[src/rtl/jolt_pkg.sv]
// Shared constants and FSM state encoding for the jolt digit-selection core.
package jolt_pkg;

  localparam int BCD_W       = 4;
  localparam int LINES_W     = 12;
  localparam int MAX_K_DEF   = 12;
  localparam int MAX_LEN_DEF = 100;

  typedef enum logic [2:0] {
    S_IDLE,
    S_LOAD,
    S_POP,
    S_CONV,
    S_ACC,
    S_FIN
  } state_t;

endpackage

[src/rtl/bcd_mac.sv]
// Decimal multiply-accumulate: result = acc*10 + digit, modulo 2^W.
module bcd_mac
  import jolt_pkg::*;
#(
  parameter int W = 64
) (
  input  logic [W-1:0]     acc,
  input  logic [BCD_W-1:0] digit,
  output logic [W-1:0]     result
);

  // x*10 as x*8 + x*2, then add the digit
  always_comb result = (acc << 3) + (acc << 1) + W'(digit);

endmodule

[src/rtl/jolt_select_core.sv]
// Per line, keeps the lexicographically largest cfg_k-digit subsequence using
// a monotonic stack, converts it to binary and accumulates it into sum.
// Optional input digit checking is enabled by defining JOLT_DIGIT_CHECK_EN.
module jolt_select_core
  import jolt_pkg::*;
#(
  parameter  int MAX_K   = MAX_K_DEF,
  parameter  int MAX_LEN = MAX_LEN_DEF,
  parameter  int SUM_W   = 64,
  localparam int LW      = $clog2(MAX_LEN + 1)
) (
  input  logic               sysclk,
  input  logic               rst,
  input  logic               start,
  input  logic [BCD_W-1:0]   cfg_k,
  input  logic [LW-1:0]      cfg_len,
  input  logic [LINES_W-1:0] cfg_lines,
  input  logic               in_valid,
  input  logic [BCD_W-1:0]   in_digit,
  output logic               in_ready,
  output logic               busy,
  output logic               done,
  output logic [SUM_W-1:0]   sum,
  output logic               cfg_err,
  output logic               digit_err
);

  state_t               state;
  logic [BCD_W-1:0]     stack [MAX_K];
  logic [BCD_W-1:0]     depth;
  logic [BCD_W-1:0]     conv_idx;
  logic [BCD_W-1:0]     k_q;
  logic [BCD_W-1:0]     pend;
  logic [LW-1:0]        len_q;
  logic [LW-1:0]        drop;
  logic [LW-1:0]        cnt;
  logic [LINES_W-1:0]   lines_left;
  logic [SUM_W-1:0]     value;
  logic [SUM_W-1:0]     mac_out;
  logic [BCD_W-1:0]     d_in;
  logic [BCD_W-1:0]     top;
  logic [BCD_W-1:0]     res_digit;
  logic                 res_last;
  logic                 pop_cond;
  logic                 cfg_ok;

`ifdef JOLT_DIGIT_CHECK_EN
  logic d_bad;

  // Out-of-range BCD digits are replaced by zero
  always_comb begin
    d_bad = (in_digit > BCD_W'(9));
    d_in  = d_bad ? '0 : in_digit;
  end

  // Sticky digit error, cleared by a valid start
  always_ff @(posedge sysclk) begin
    if (rst)
      digit_err <= 1'b0;
    else if (state == S_IDLE && start && cfg_ok)
      digit_err <= 1'b0;
    else if (state == S_LOAD && in_valid && d_bad)
      digit_err <= 1'b1;
  end
`else
  always_comb begin
    d_in      = in_digit;
    digit_err = 1'b0;
  end
`endif

  // Configuration check and stack-pop decision for the digit being resolved
  always_comb begin
    cfg_ok    = (cfg_k != '0) && (cfg_k <= BCD_W'(MAX_K)) &&
                (cfg_len >= LW'(cfg_k)) && (cfg_len <= LW'(MAX_LEN)) &&
                (cfg_lines != '0);
    top       = (depth != '0) ? stack[depth - BCD_W'(1)] : '0;
    res_digit = (state == S_POP) ? pend : d_in;
    res_last  = (state == S_POP) ? (cnt == len_q) : (cnt + LW'(1) == len_q);
    pop_cond  = (depth != '0) && (top < res_digit) && (drop != '0);
  end

  bcd_mac #(
    .W (SUM_W)
  ) u_mac (
    .acc    (value),
    .digit  (stack[conv_idx]),
    .result (mac_out)
  );

  // Main control FSM with registered handshake/status outputs
  always_ff @(posedge sysclk) begin
    if (rst) begin
      state    <= S_IDLE;
      in_ready <= 1'b0;
      busy     <= 1'b0;
      done     <= 1'b0;
      sum      <= '0;
      cfg_err  <= 1'b0;
      depth    <= '0;
    end else begin
      case (state)
        S_IDLE: begin
          if (start) begin
            sum  <= '0;
            busy <= 1'b1;
            if (cfg_ok) begin
              k_q        <= cfg_k;
              len_q      <= cfg_len;
              lines_left <= cfg_lines;
              drop       <= cfg_len - LW'(cfg_k);
              cnt        <= '0;
              depth      <= '0;
              cfg_err    <= 1'b0;
              in_ready   <= 1'b1;
              state      <= S_LOAD;
            end else begin
              cfg_err <= 1'b1;
              done    <= 1'b1;
              state   <= S_FIN;
            end
          end
        end

        // LOAD accepts a digit; POP keeps retrying the same pending digit.
        // Both share the resolve path (push or discard, then next/convert).
        S_LOAD, S_POP: begin
          if (state == S_POP || in_valid) begin
            if (state == S_LOAD)
              cnt <= cnt + LW'(1);
            if (pop_cond) begin
              if (state == S_LOAD) begin
                pend     <= d_in;
                in_ready <= 1'b0;
                state    <= S_POP;
              end else begin
                depth <= depth - BCD_W'(1);
                drop  <= drop - LW'(1);
              end
            end else begin
              if (depth < k_q) begin
                stack[depth] <= res_digit;
                depth        <= depth + BCD_W'(1);
              end else begin
                drop <= drop - LW'(1);
              end
              if (res_last) begin
                in_ready <= 1'b0;
                conv_idx <= '0;
                value    <= '0;
                state    <= S_CONV;
              end else begin
                in_ready <= 1'b1;
                state    <= S_LOAD;
              end
            end
          end
        end

        S_CONV: begin
          value    <= mac_out;
          conv_idx <= conv_idx + BCD_W'(1);
          if (conv_idx == k_q - BCD_W'(1))
            state <= S_ACC;
        end

        S_ACC: begin
          sum        <= sum + value;
          depth      <= '0;
          drop       <= len_q - LW'(k_q);
          cnt        <= '0;
          lines_left <= lines_left - LINES_W'(1);
          if (lines_left == LINES_W'(1)) begin
            done  <= 1'b1;
            state <= S_FIN;
          end else begin
            in_ready <= 1'b1;
            state    <= S_LOAD;
          end
        end

        S_FIN: begin
          done  <= 1'b0;
          busy  <= 1'b0;
          state <= S_IDLE;
        end

        default: state <= S_IDLE;
      endcase
    end
  end

endmodule

[config.mk]
export PLATFORM = ihp-sg13g2
export DESIGN_NAME = jolt_select_core
export DESIGN_NICKNAME = d
export VERILOG_FILES = /design/src/rtl/jolt_pkg.sv /design/src/rtl/bcd_mac.sv /design/src/rtl/jolt_select_core.sv
export SDC_FILE = /design/constraint.sdc
export NUM_CORES = 1
export LEC_CHECK = 0
export BUFFER_PORTS_ARGS = -buffer_cell sg13g2_buf_1
export CAP_MARGIN = 0
export CORE_UTILIZATION = 28
export DETAILED_ROUTE_END_ITERATION = 16
export PLACE_DENSITY = 0.42
export SLEW_MARGIN = 20
export SYNTH_ARGS = -nofsm -noshare
export SYNTH_HDL_FRONTEND = slang
export SYNTH_SLANG_ARGS = --single-unit
[constraint.sdc]
create_clock -name sysclk -period 7.12 [get_ports sysclk]
set_clock_uncertainty 0.2 [all_clocks]
set_input_delay 2.136 -clock sysclk [delete_from_list [all_inputs] [get_ports sysclk]]
set_output_delay 2.136 -clock sysclk [all_outputs]
set_load 0.02 [all_outputs]
Yosys cells after proc, flatten, opt, wreduce, memory -nomap -nowiden
Memory sizes are Yosys's and may differ from the RTL's. A register that Yosys moved wholly into a read port is not among the register bits. Cells that the tools add are included.

Register bits: 184. Memory bits (writable): 48. Output and inout port bits: 69. Logic and storage cells: 154. Memories: 1.

Memories: stack (words 12, width 4, read ports 2, clocked after Yosys merged registers in 1, wr ports 1, line jolt_select_core.sv:29) `logic [BCD_W-1:0] stack [MAX_K];`.

$add $sub $neg: 12. Magnitude comparators: 5. Equal/unequal tests: 23. Muxes and demuxes: 66. Bitwise gates (word level): 1. Reductions and logical operators: 31.

Operators by type and width (count): 2-to-1 mux 64 bit (4); one-hot mux 64 bit (2 select lines) (2); adder 64 bit (2); 2-to-1 mux 7 bit (10); adder 64 x 4 -> 64 bit (1); 2-to-1 mux 4 bit (12); one-hot mux 7 bit (3 select lines) (2); 2-to-1 mux 12 bit (2); one-hot mux 12 bit (2 select lines) (1); 2-to-1 mux 3 bit (7); inequality test 2 bit (second input constant) (10); 2-to-1 mux 1 bit (19); AND reduction 6 bit (3); AND reduction 4 bit (4); equality test 7 bit (2); subtractor 7 x 4 -> 7 bit (2); equality test 12 x 1 -> 1 bit (second input constant) (1); inequality test 3 bit (second input constant) (4); one-hot mux 3 bit (4 select lines) (1); one-hot mux 4 bit (3 select lines) (1); nonzero test 12 bit (1); subtractor 12 x 1 -> 12 bit (second input constant) (1); AND reduction 5 bit (2); adder 4 x 1 -> 4 bit (second input constant) (2); other kinds (26) (42).

Logic depth before layout (Yosys ltp)
Gate-level depths: netlist of run 1. An unclocked memory read counts as a cell.

Depth in word-level cells: 11. Depth in mapped cells: 28. Gate-level depth less buffers: 22.

Modules after synthesis
A second synthesis of run 1 with hierarchy kept.

Cell total of the unflattened synthesis: 3604. Area, all modules: 44944.6 um^2.

By module, submodules not included: jolt_select_core (times used 1, cells an instance 2089, area an instance 29817.5 um^2); bcd_mac (times used 1, cells an instance 1515, area an instance 15127.1 um^2).

Worst setup path before layout of run 1
OpenSTA, ideal clock, no wires.

Path kind: input to register. Start: input cfg_k[0]. End: register cnt[2]. Library setup time: 0.128 ns. Data arrival time: 4.106 ns. Path slack: 2.686 ns. Stages on the path: 22. Buffers on the path: 4. Path through: buf_1 > nand2b_1 > nor2_1 > nor2_1 > a21oi_1 > o21ai_1 > nor2_1 > o21ai_1 > or2_1 > buf_1 > nor3_1 > nor3_1 > nor4_1 > inv_1 > nand4_1 > nor2_1 > nand2_1 > buf_1 > nor2_1 > buf_1 > nand3_1 > o21ai_1.

Cells in the longest elaborated chain, start to end: 7.

Ends and longest elaborated chain: from (decl) (line jolt_select_core.sv:15) `input logic [BCD_W-1:0] cfg_k,`; parallel branches: the longest is 2 deep, another holds >= comparator 7 x 4 -> 1 bit; logical AND 1 bit (*) (line jolt_select_core.sv:74) `cfg_ok = (cfg_k != '0) && (cfg_k <= BCD_W'(MAX_K)) &&`; logical AND 1 bit (*) (2 in series) (line jolt_select_core.sv:75) `(cfg_len >= LW'(cfg_k)) && (cfg_len <= LW'(MAX_LEN)) &&`; inequality test 2 bit (no line) (*); AND reduction 6 bit (no line) (*); to (signal assigned) (line jolt_select_core.sv:130) `cnt <= cnt + LW'(1);`; to (decl) (line jolt_select_core.sv:36) `logic [LW-1:0] cnt;`.

Mark *: on every way between the ends. A chain may end at the register's enable or synchronous reset.

Worst setup path after layout of run 1
Start: input in_digit[0]. End: register value[22].

Cells in the longest elaborated chain, start to end: 6.

Ends and longest elaborated chain: from (decl) (line jolt_select_core.sv:19) `input logic [BCD_W-1:0] in_digit,`; 2-to-1 mux 4 bit (line jolt_select_core.sv:78) `res_digit = (state == S_POP) ? pend : d_in;`; < comparator 4 bit (line jolt_select_core.sv:80) `pop_cond = (depth != '0) && (top < res_digit) && (drop != '0);`; logical AND 1 bit (2 in series) (line jolt_select_core.sv:80); inequality test 2 bit (no line); AND reduction 5 bit (no line); to (signal assigned) (line jolt_select_core.sv:161) `value <= mac_out;`; to (decl) (line jolt_select_core.sv:38) `logic [SUM_W-1:0] value;`.

Every way passes these cells.

==> results of run 1 <==
==> worst max-delay path, delay by kind of cell <==
family,cells,cell delay [ns]
and+or+nand+nor,6,0.79
buffers and inverters,8,1.26
muxes,1,0.17
AOI/OAI and AO/OA,4,0.66
==> stage by stage <==
stage | instances | area [um^2]
floorplan | 3492 | 42720
global placement | 3460 | 42080
detailed placement | 3460 | 42080
CTS | 3502 | 43950
global route | 3502 | 43950
finish | 3502 | 43950
==> cell type report <==
type	count	share of cell area
multi-input cells	2472	0.5766
inverters	158	0.01969
clock inverters	1	0.0002477
tie cells	237	0.03914
repair buffers	357	0.05895
flip-flops and latches	236	0.2631
clock buffers	41	0.04232
==> worst min path at each step <==
stage / start / end / slack [ns] / cells past startpoint
6_report: drop[6] / drop[6] / 0.09 / 2
5_1_grt: cfg_err / cfg_err / 0.12 / 2
4_1_cts: drop[6] / drop[6] / 0.1 / 2
2_1_floorplan: drop[6] / drop[6] / 0.07 / 2
3_3_place_gp: drop[6] / drop[6] / 0.09 / 2
3_5_place_dp: drop[6] / drop[6] / 0.09 / 2
==> registers in the layout, indices dropped and copies added (netlist names), named ones only <==
signal	count
sum	64
cnt	7
busy	1
value	64
cfg_err	1
conv_idx	4
stack	48
len_q	7
state	3
k_q	4
lines_left	12
in_ready	1
drop	7
depth	4
pend	4
done	1
==> cell families after synthesis <==
logic type	Yosys count	share of synthesized area
compound gates	886	0.2181
xor+xnor	279	0.09876
buf+inv	547	0.09991
flops	236	0.2819
mux	107	0.05610
other cells	2	0.0003540
simple gates	1200	0.2448
==> cells in the final DEF (no fill, tap or decap), drive strengths merged, types with 12 or more instances in the layout <==
| cell type | count |
|---|---|
| a21o | 85 |
| a21oi | 231 |
| a221oi | 56 |
| a22oi | 139 |
| and2 | 66 |
| buf | 398 |
| dfrbpq | 236 |
| inv | 159 |
| mux2 | 89 |
| mux4 | 18 |
| nand2 | 298 |
| nand2b | 90 |
| nand3 | 91 |
| nand3b | 12 |
| nand4 | 20 |
| nor2 | 340 |
| nor2b | 52 |
| nor3 | 122 |
| nor4 | 23 |
| o21ai | 375 |
| or2 | 53 |
| tiehi | 236 |
| xnor2 | 186 |
| xor2 | 93 |
==> per-layer routing <==
metal	share of wire	up-vias
Metal5	0	-
Metal4	0.016	0
Metal3	0.46	263
Metal2	0.53	10060
Metal1	-	11460
==> power breakdown <==
group / internal, mW / switching, mW
sequential: 2.01 / 0.104
clock: 0.840 / 0.474
combinational: 0.407 / 0.576
total: 3.26 / 1.15
==> impl_results.md, run 1 <==
* Fill cells at 10060
* Multi-input gate area at roughly 25000 um^2
* Critical Path Sink Type: flip-flop
* CTS sink count at approximately 240
* Pre-Repair DR Iteration Count at 5
* Metal2 WL at 52.93 mm
* Status: completed
* Vias per cell at 6.220
* R2r setup slk at 2.41 ns
* DR WL Metal4 at 1.594 mm
* Unrepaired setup endpoints after global routing: no
* Place WS at 1.729 ns
* Most common cell in the netlist: o21ai_1
* # DRC at 0
* LEAKAGE at between 6000 and 7000 nW
* WP data arrival at 5.01 ns
* IO Count at 100
* Die width at between 400 and 500 um
* Synth area leader: dfrbpq_1
* Clock transition at the registers of the reported paths at 0.03 ns
* GRT overflow at 0
* Total track usage at 0.07322
* Vias at 21780
* Tap Count at 0
* Worst min path class: flip-flop to flip-flop
* Initial Utilization at 0.2840
* Routability cong. at 0.4751
* CP dominant cell by count: buf_1
* Total Die Area at 174500 um^2
* Final WL at 100.4 mm
* Metal4 Usage GRT at 0.0003797
* Number of synthesis warnings at 1
* First-pass GRT wire length at about 150 mm
* Clk Tree Root Cell: buf_16
* Core Box Area at around 140000 um^2
* Post-synth top cells: o21ai_1 (375), nor2_1 (338), buf_1 (307), nand2_1 (297), dfrbpq_1 (236)
* Worst Setup Start Kind: primary input
* R2R cell count at 23
* Crit path max fanout at 8
* Core Util, Final at 0.3043
* Max cap viols at 0
* Highest cell delay on the worst timing path at roughly 0.39 ns
* Initial antenna violation count at 0
* Mapped Area at 41010 um^2
* Peak Freq at 0.1978 GHz
* GR Util Metal2 at 0.1766
* Crit path required time at 7.08 ns
* Crit share post-route at 0.7099
* H-tree Lvls at 3
* Post-CTS Setup Bufs at 0
* Hold Slack at 0.09320 ns
* Syn avg cell area at 12.59 um^2
* Sequential Area at 11560 um^2
* Setup TNS after final layout at 0 ns
* Slowest-stage cell, CP: a221oi_1
* CTS resizes at 0
* Power per cell area at 100.6 nW/um^2
* Hold Vio Cnt, Final at 0
* Clk Latency, worst-skew pair at roughly 0.28 ns
* Unique masters post-synth at 43
* Power Total at approximately 4.4 mW
* Clock tree buffer depth at 3
* Slew @ Worst Pin at 0.5770 ns
* Top_reg_cell synth: dfrbpq_1
* Worst setup path startpoint: in_digit[0]
* Vias in the first global route at around 22000
* Die height at 417.7 um
* RR Endpoint: value[62]
* Relative slew slack at 0.7699
* Num rows at 100
* Max-fanout violation count at 0
* Layout cell share with drive strength beyond 1 at 0.01856
* Top cell type's share of synthesized area at 0.2819
* Post-detail-place hpwl at 80.01 mm
* Setup WS post-layout at 2.065 ns
* Minimum clock period at 5.055 ns
* Post-synthesis sequential area ratio at 0.2819
* DR WL Metal3 at 45.86 mm
* Detail Route Antenna Nets at 0
* Synth Instances at 3257
* Crit-path cells: buf_1, mux2_1, nand3b_1, o21ai_1, o21ai_1, nand2_1, nand2_1, a221oi_1, nand2b_1, and2_1, nand4_1, buf_1, buf_1, buf_1, buf_1, buf_1, buf_1, a22oi_1, inv_1
* Crit path to: value[22]
* Pin count of the biggest net entering global routing at 9
* Layout area overhead at 7.158%
* Top cells by area, synth: dfrbpq_1 (28%), o21ai_1 (8.3%), xnor2_1 (6.6%)
* CTS tree: done
* Top Usage Layer GRT: Metal2
* Max Slew Vio Count at 0
* Hold-fix buffers at CTS at 0
* 1st-iter DRT viols at roughly 1100
* Maximum VDD drop at slightly above 2 mV
* Setup violations, final at 0
* Routed WL per cell at 28.67 um
* Cts bufs inserted at 39
* Fin nets at 3532
* Global-route Metal3 utilization at 0.1208
* PortBufs at 98
* Ant. Diodes at 0
* Seq cells post-synth at 236
* Crit path kind: primary input to flip-flop
No activity file was read; power rests on OpenSTA's default activity.
==> run 2, diff against run 1 <==
Settings changed: PLACE_DENSITY 0.42 to 0.44.
Clock period 7.12 ns to 4.1 ns, I/O delays scaled along.
==> impl_results.md, run 2 (synthesis gave the netlist of run 1 again) <==
* CTS sink count at 236
* Cts bufs inserted at 39
* Vias in the first global route at between 20000 and 25000
* Post-detail-place hpwl at 79.74 mm
* Hold Vio Cnt, Final at 0
* Pin count of the biggest net entering global routing at 9
* Total Die Area at 174500 um^2
* Status: completed
* Tap Count at 0
* Detail Route Antenna Nets at 0
* Setup WS post-layout at 0.3443 ns
* 1st-iter DRT viols at 986
* Minimum clock period at 3.756 ns
* Clock tree buffer depth at 3
* Power per cell area at 172.3 nW/um^2
* GRT overflow at 0
* Core Box Area at approximately 140000 um^2
* H-tree Lvls at 3
* PortBufs at 98
* Crit path required time at 4.07 ns
* Metal2 WL at 51.61 mm
* # DRC at 0
* Highest cell delay on the worst timing path at 0.26 ns
* Slew @ Worst Pin at 0.5227 ns
* CTS tree: done
* Worst min path class: flip-flop to flip-flop
* Die width at ~420 um
* Core Util, Final at 0.3087
* Die height at 417.7 um
* Commonest cells after routing, fill and taps aside: buf_1 (407), o21ai_1 (375), nor2_1 (338)
* Routability cong. at 0.4639
* Largest registers: sum: 64 flops, value: 64 flops, stack: 48 flops
* Max Slew Vio Count at 0
* Peak Freq at 0.2663 GHz
* Slowest-stage cell, CP: dfrbpq_2
* Initial Utilization at 0.2840
* R2r setup slk at about 0.34 ns
* Layout cell share with drive strength beyond 1 at 0.02548
* Most common cell after layout, fill and taps aside: buf_1
* Unrepaired setup endpoints after global routing: no
* WP data arrival at 3.72 ns
* DR WL Metal3 at 45.89 mm
* Total track usage at 0.07239
* Ant. Diodes at 0
* DR WL Metal4 at 1.805 mm
* Clk Tree Root Cell: buf_16
* Crit path kind: flip-flop to flip-flop
* Max-fanout violation count at 0
* Place WS at -0.06415 ns
* Hold Crit Start: done
* Layout area overhead at 8.711%
* Clk Latency, worst-skew pair at between 0.2 and 0.3 ns
* Worst Setup Start Kind: flip-flop
* Pre-Repair DR Iteration Count at 4
* Relative slew slack at 0.7915
* IO Count at 100
* Final WL at 99.31 mm
* Fin nets at between 3000 and 4000
* Initial antenna violation count at 0
* Crit share post-route at 0.9160
* Critical Path Sink Type: flip-flop
* Power Total at 7.682 mW
* CP bufs+invs at 6
* Routed WL per cell at 27.80 um
* First-pass GRT wire length at 152.6 mm
* LEAKAGE at roughly 6300 nW
* Clock transition at the registers of the reported paths at 0.03 ns
* Crit path max fanout at 6
* Max cap viols at 0
* Num rows at 100
* Maximum VDD drop at roughly 5.6 mV
* Vias at 21930
* Crit-path leading delay family: compound AO/OA/AOI/OAI gates
* Vias per cell at approximately 6.1
* CP dominant cell by count: o21ai_1
* Setup violations, final at 0
## run 2: worst min-delay path, delay by kind of cell (launching register included)
kind             cells  cell delay [ns]
AO/OA/AOI/OAI        1             0.05
AND/OR/NAND/NOR      1             0.04
flip-flops           1             0.18
## run 2: routing by layer
metal | track usage | part of all wire
Metal2 | 0.1714 | 0.52
Metal3 | 0.1221 | 0.46
Metal4 | 0.0002610 | 0.018
Metal5 | 0 | 0.00010
## run 2: final timing paths
| kind | end | cells after the start |
|---|---|---|
| setup / recovery | value[63] | 27 |
| hold / removal | done | 2 |
| setup reg to reg | value[63] | 27 |
| hold reg to reg | done | 2 |
## run 2: cell type report
cell class	instances	area (um^2)
Fill cell	10060	99840
Multi-Input combinational cell	2472	25360
Sequential cell	236	11570
Timing Repair Buffer	427	3201
Clock buffer	41	1860
Tie cell	237	1720
Inverter	158	865.5
Clock inverter	1	10.89
## run 2: per-stage QoR
stage               hold WS [ns]  instances  area (um^2)   TNS, ns
floorplan                0.07079       3492        42720         0
global placement         0.08577       3512        42510         0
detailed placement       0.09009       3512        42510  -0.06415
CTS                      0.09701       3555        44390         0
global route              0.1179       3572        44590         0
finish                   0.09455       3572        44590         0
## run 2: repair_timing
action | 4_1_cts | 5_1_grt
hold buffers | 0 | 0
gates resized for setup | 0 | 9
setup buffers | 1 | 17
endpoints found under the hold margin | 0 | 0
setup endpoints to repair | 1 | 18
pin swaps | 1 | 9
## run 2: power by group
group	switching (mW)	internal, mW	total [mW]
Clock	0.812	1.46	2.28
Combinational	0.997	0.730	1.73
Sequential	0.181	3.50	3.68
==> run 3, diff against run 2 <==
Settings changed: CAP_MARGIN 0 to 20, CORE_UTILIZATION 28 to 40, PLACE_DENSITY 0.44 to 0.58.
==> impl_results.md, run 3 (synthesis gave the netlist of run 1 again) <==
* Slowest-stage cell, CP: a221oi_1
* Layout area overhead at 8.140%
* Core Box Area at about 100000 um^2
* Total Die Area at 126200 um^2
* Total track usage at 0.08948
* Pin count of the biggest net entering global routing at 9
* Fill cells at 6474
* CTS sink count at 236
* 1st-iter DRT viols at 985
* Vias per cell at 6.107
* Cts bufs inserted at 39
* Max cap viols at 0
* Hold-fix buffers at CTS at 0
* Peak Freq at ~0.26 GHz
* Vias in the first global route at 21670
* Initial antenna violation count at 0
* Maximum VDD drop at between 4 and 5 mV
* Die width at 355.2 um
* Crit share post-route at 0.9298
* Worst Setup Start Kind: flip-flop
* Clk Tree Root Cell: buf_16
* Crit path kind: flip-flop to flip-flop
* Max Slew Vio Count at 0
* Setup violations, final at 0
* Routability cong. at approximately 0.49
* CP dominant cell by count: o21ai_1
* Status: completed
* LEAKAGE at approximately 3700 nW
* WP data arrival at 3.77 ns
* GR Util Metal2 at 0.2039
* Layout cell share with drive strength beyond 1 at 0.02254
* Initial Utilization at 0.4040
* Largest registers: sum: 64 flops, value: 64 flops, stack: 48 flops
* Num rows at 84
* CTS tree: done
* Critical Path Sink Type: flip-flop
* Crit path required time at 4.06 ns
* Final WL at ~90 mm
* Detail Route Antenna Nets at 0
* Hold Vio Cnt, Final at 0
* PortBufs at just under 100
* Power Total at approximately 7.6 mW
* Ant. Diodes at 0
* GRT overflow at 0
* Most common cell after layout, fill and taps aside: buf_1
* Slew @ Worst Pin at between 0.6 and 0.7 ns
* First-pass GRT wire length at roughly 140 mm
* Pre-Repair DR Iteration Count at 5
* Top Usage Layer GRT: Metal2
* H-tree Lvls at 3
* Worst min path class: flip-flop to flip-flop
* # DRC at 0
* Minimum clock period at 3.812 ns
* IO Count at 100
* Crit path max fanout at 6
* Clock transition at the registers of the reported paths at 0.03 ns
* Max-fanout violation count at 0
* Crit-path cells: buf_1, mux4_1, mux2_1, o21ai_1, o21ai_1, a21oi_1, a221oi_1, o21ai_1, o21ai_1, a21oi_2, or3_1, a21oi_1, o21ai_1, o21ai_1, nand2b_2, a21oi_1, nand3b_1, a221oi_1, nand3b_1, nand4_1, xnor2_1, a22oi_1, inv_1
* Fin nets at 3579
* Tap Count at 0
* Routed WL per cell at 24.88 um
* Vias at roughly 22000
* Commonest cells after routing, fill and taps aside: buf_1 (392), o21ai_1 (375), nor2_1 (338)
* Highest cell delay on the worst timing path at 0.30 ns
* Relative slew slack at 0.7349
* Core Util, Final at 0.4369
* Die height at 355.2 um
* Post-detail-place hpwl at 69.89 mm
* Metal4 Usage GRT at 0.001575
* Clock tree buffer depth at 3
* Unrepaired setup endpoints after global routing: yes
* Power per cell area at 171.6 nW/um^2
* Clk Latency, worst-skew pair at 0.28 ns
* Global-route Metal3 utilization at 0.1564
run 3: worst paths after layout:
kind / startpoint / end / slack (ns) / cells past startpoint
setup / recovery: flip-flop / value[63] / 0.29 / 23
hold / removal: lines_left[4] / lines_left[4] / 0.10 / 2
setup reg to reg: flip-flop / value[63] / 0.29 / 23
hold reg to reg: lines_left[4] / lines_left[4] / 0.10 / 2
run 3: through the flow:
step | hold slack, ns | TNS (ns) | setup slack (ns) | instance area (um^2) | cells
2_1_floorplan | 0.07079 | 0 | 0.5721 | 42720 | 3492
3_3_place_gp | 0.08609 | 0 | 0.1255 | 42370 | 3497
3_5_place_dp | 0.09979 | 0 | 0.08539 | 42370 | 3497
4_1_cts | 0.1072 | 0 | 0.09130 | 44240 | 3539
5_1_grt | 0.1219 | -0.1050 | -0.08446 | 44350 | 3549
6_report | 0.1032 | 0 | 0.2879 | 44350 | 3549
run 3: cell type report:
type	count	area, um^2	area share
clock buffer	41	1860	0.04193
clock inverter	1	10.89	0.0002455
inverter	158	865.5	0.01951
multi-input combinational	2472	25360	0.5718
sequential	236	11560	0.2607
tie	237	1720	0.03878
timing repair buffer	404	2970	0.06697
run 3: metal layers:
metal,wire length (um),part of all wire
Metal5,0,0
Metal4,1798,0.020
Metal3,42300,0.48
Metal2,44190,0.50
run 3: critical path, delay by kind of cell, from the launching register on:
family	cells	cell delay (ns)
flops	1	0.28
mux	2	0.29
simple gates	5	0.70
xor+xnor	1	0.12
buf+inv	2	0.22
compound gates	13	1.90
run 3: power breakdown:
part | switching, mW | internal, mW
logic | 0.962 | 0.722
registers | 0.184 | 3.50
clock network | 0.784 | 1.46
run 3: repair_timing:
action	4_1_cts	5_1_grt
setup buffers	0	10
gates resized for setup	0	3
setup endpoints to repair	0	14
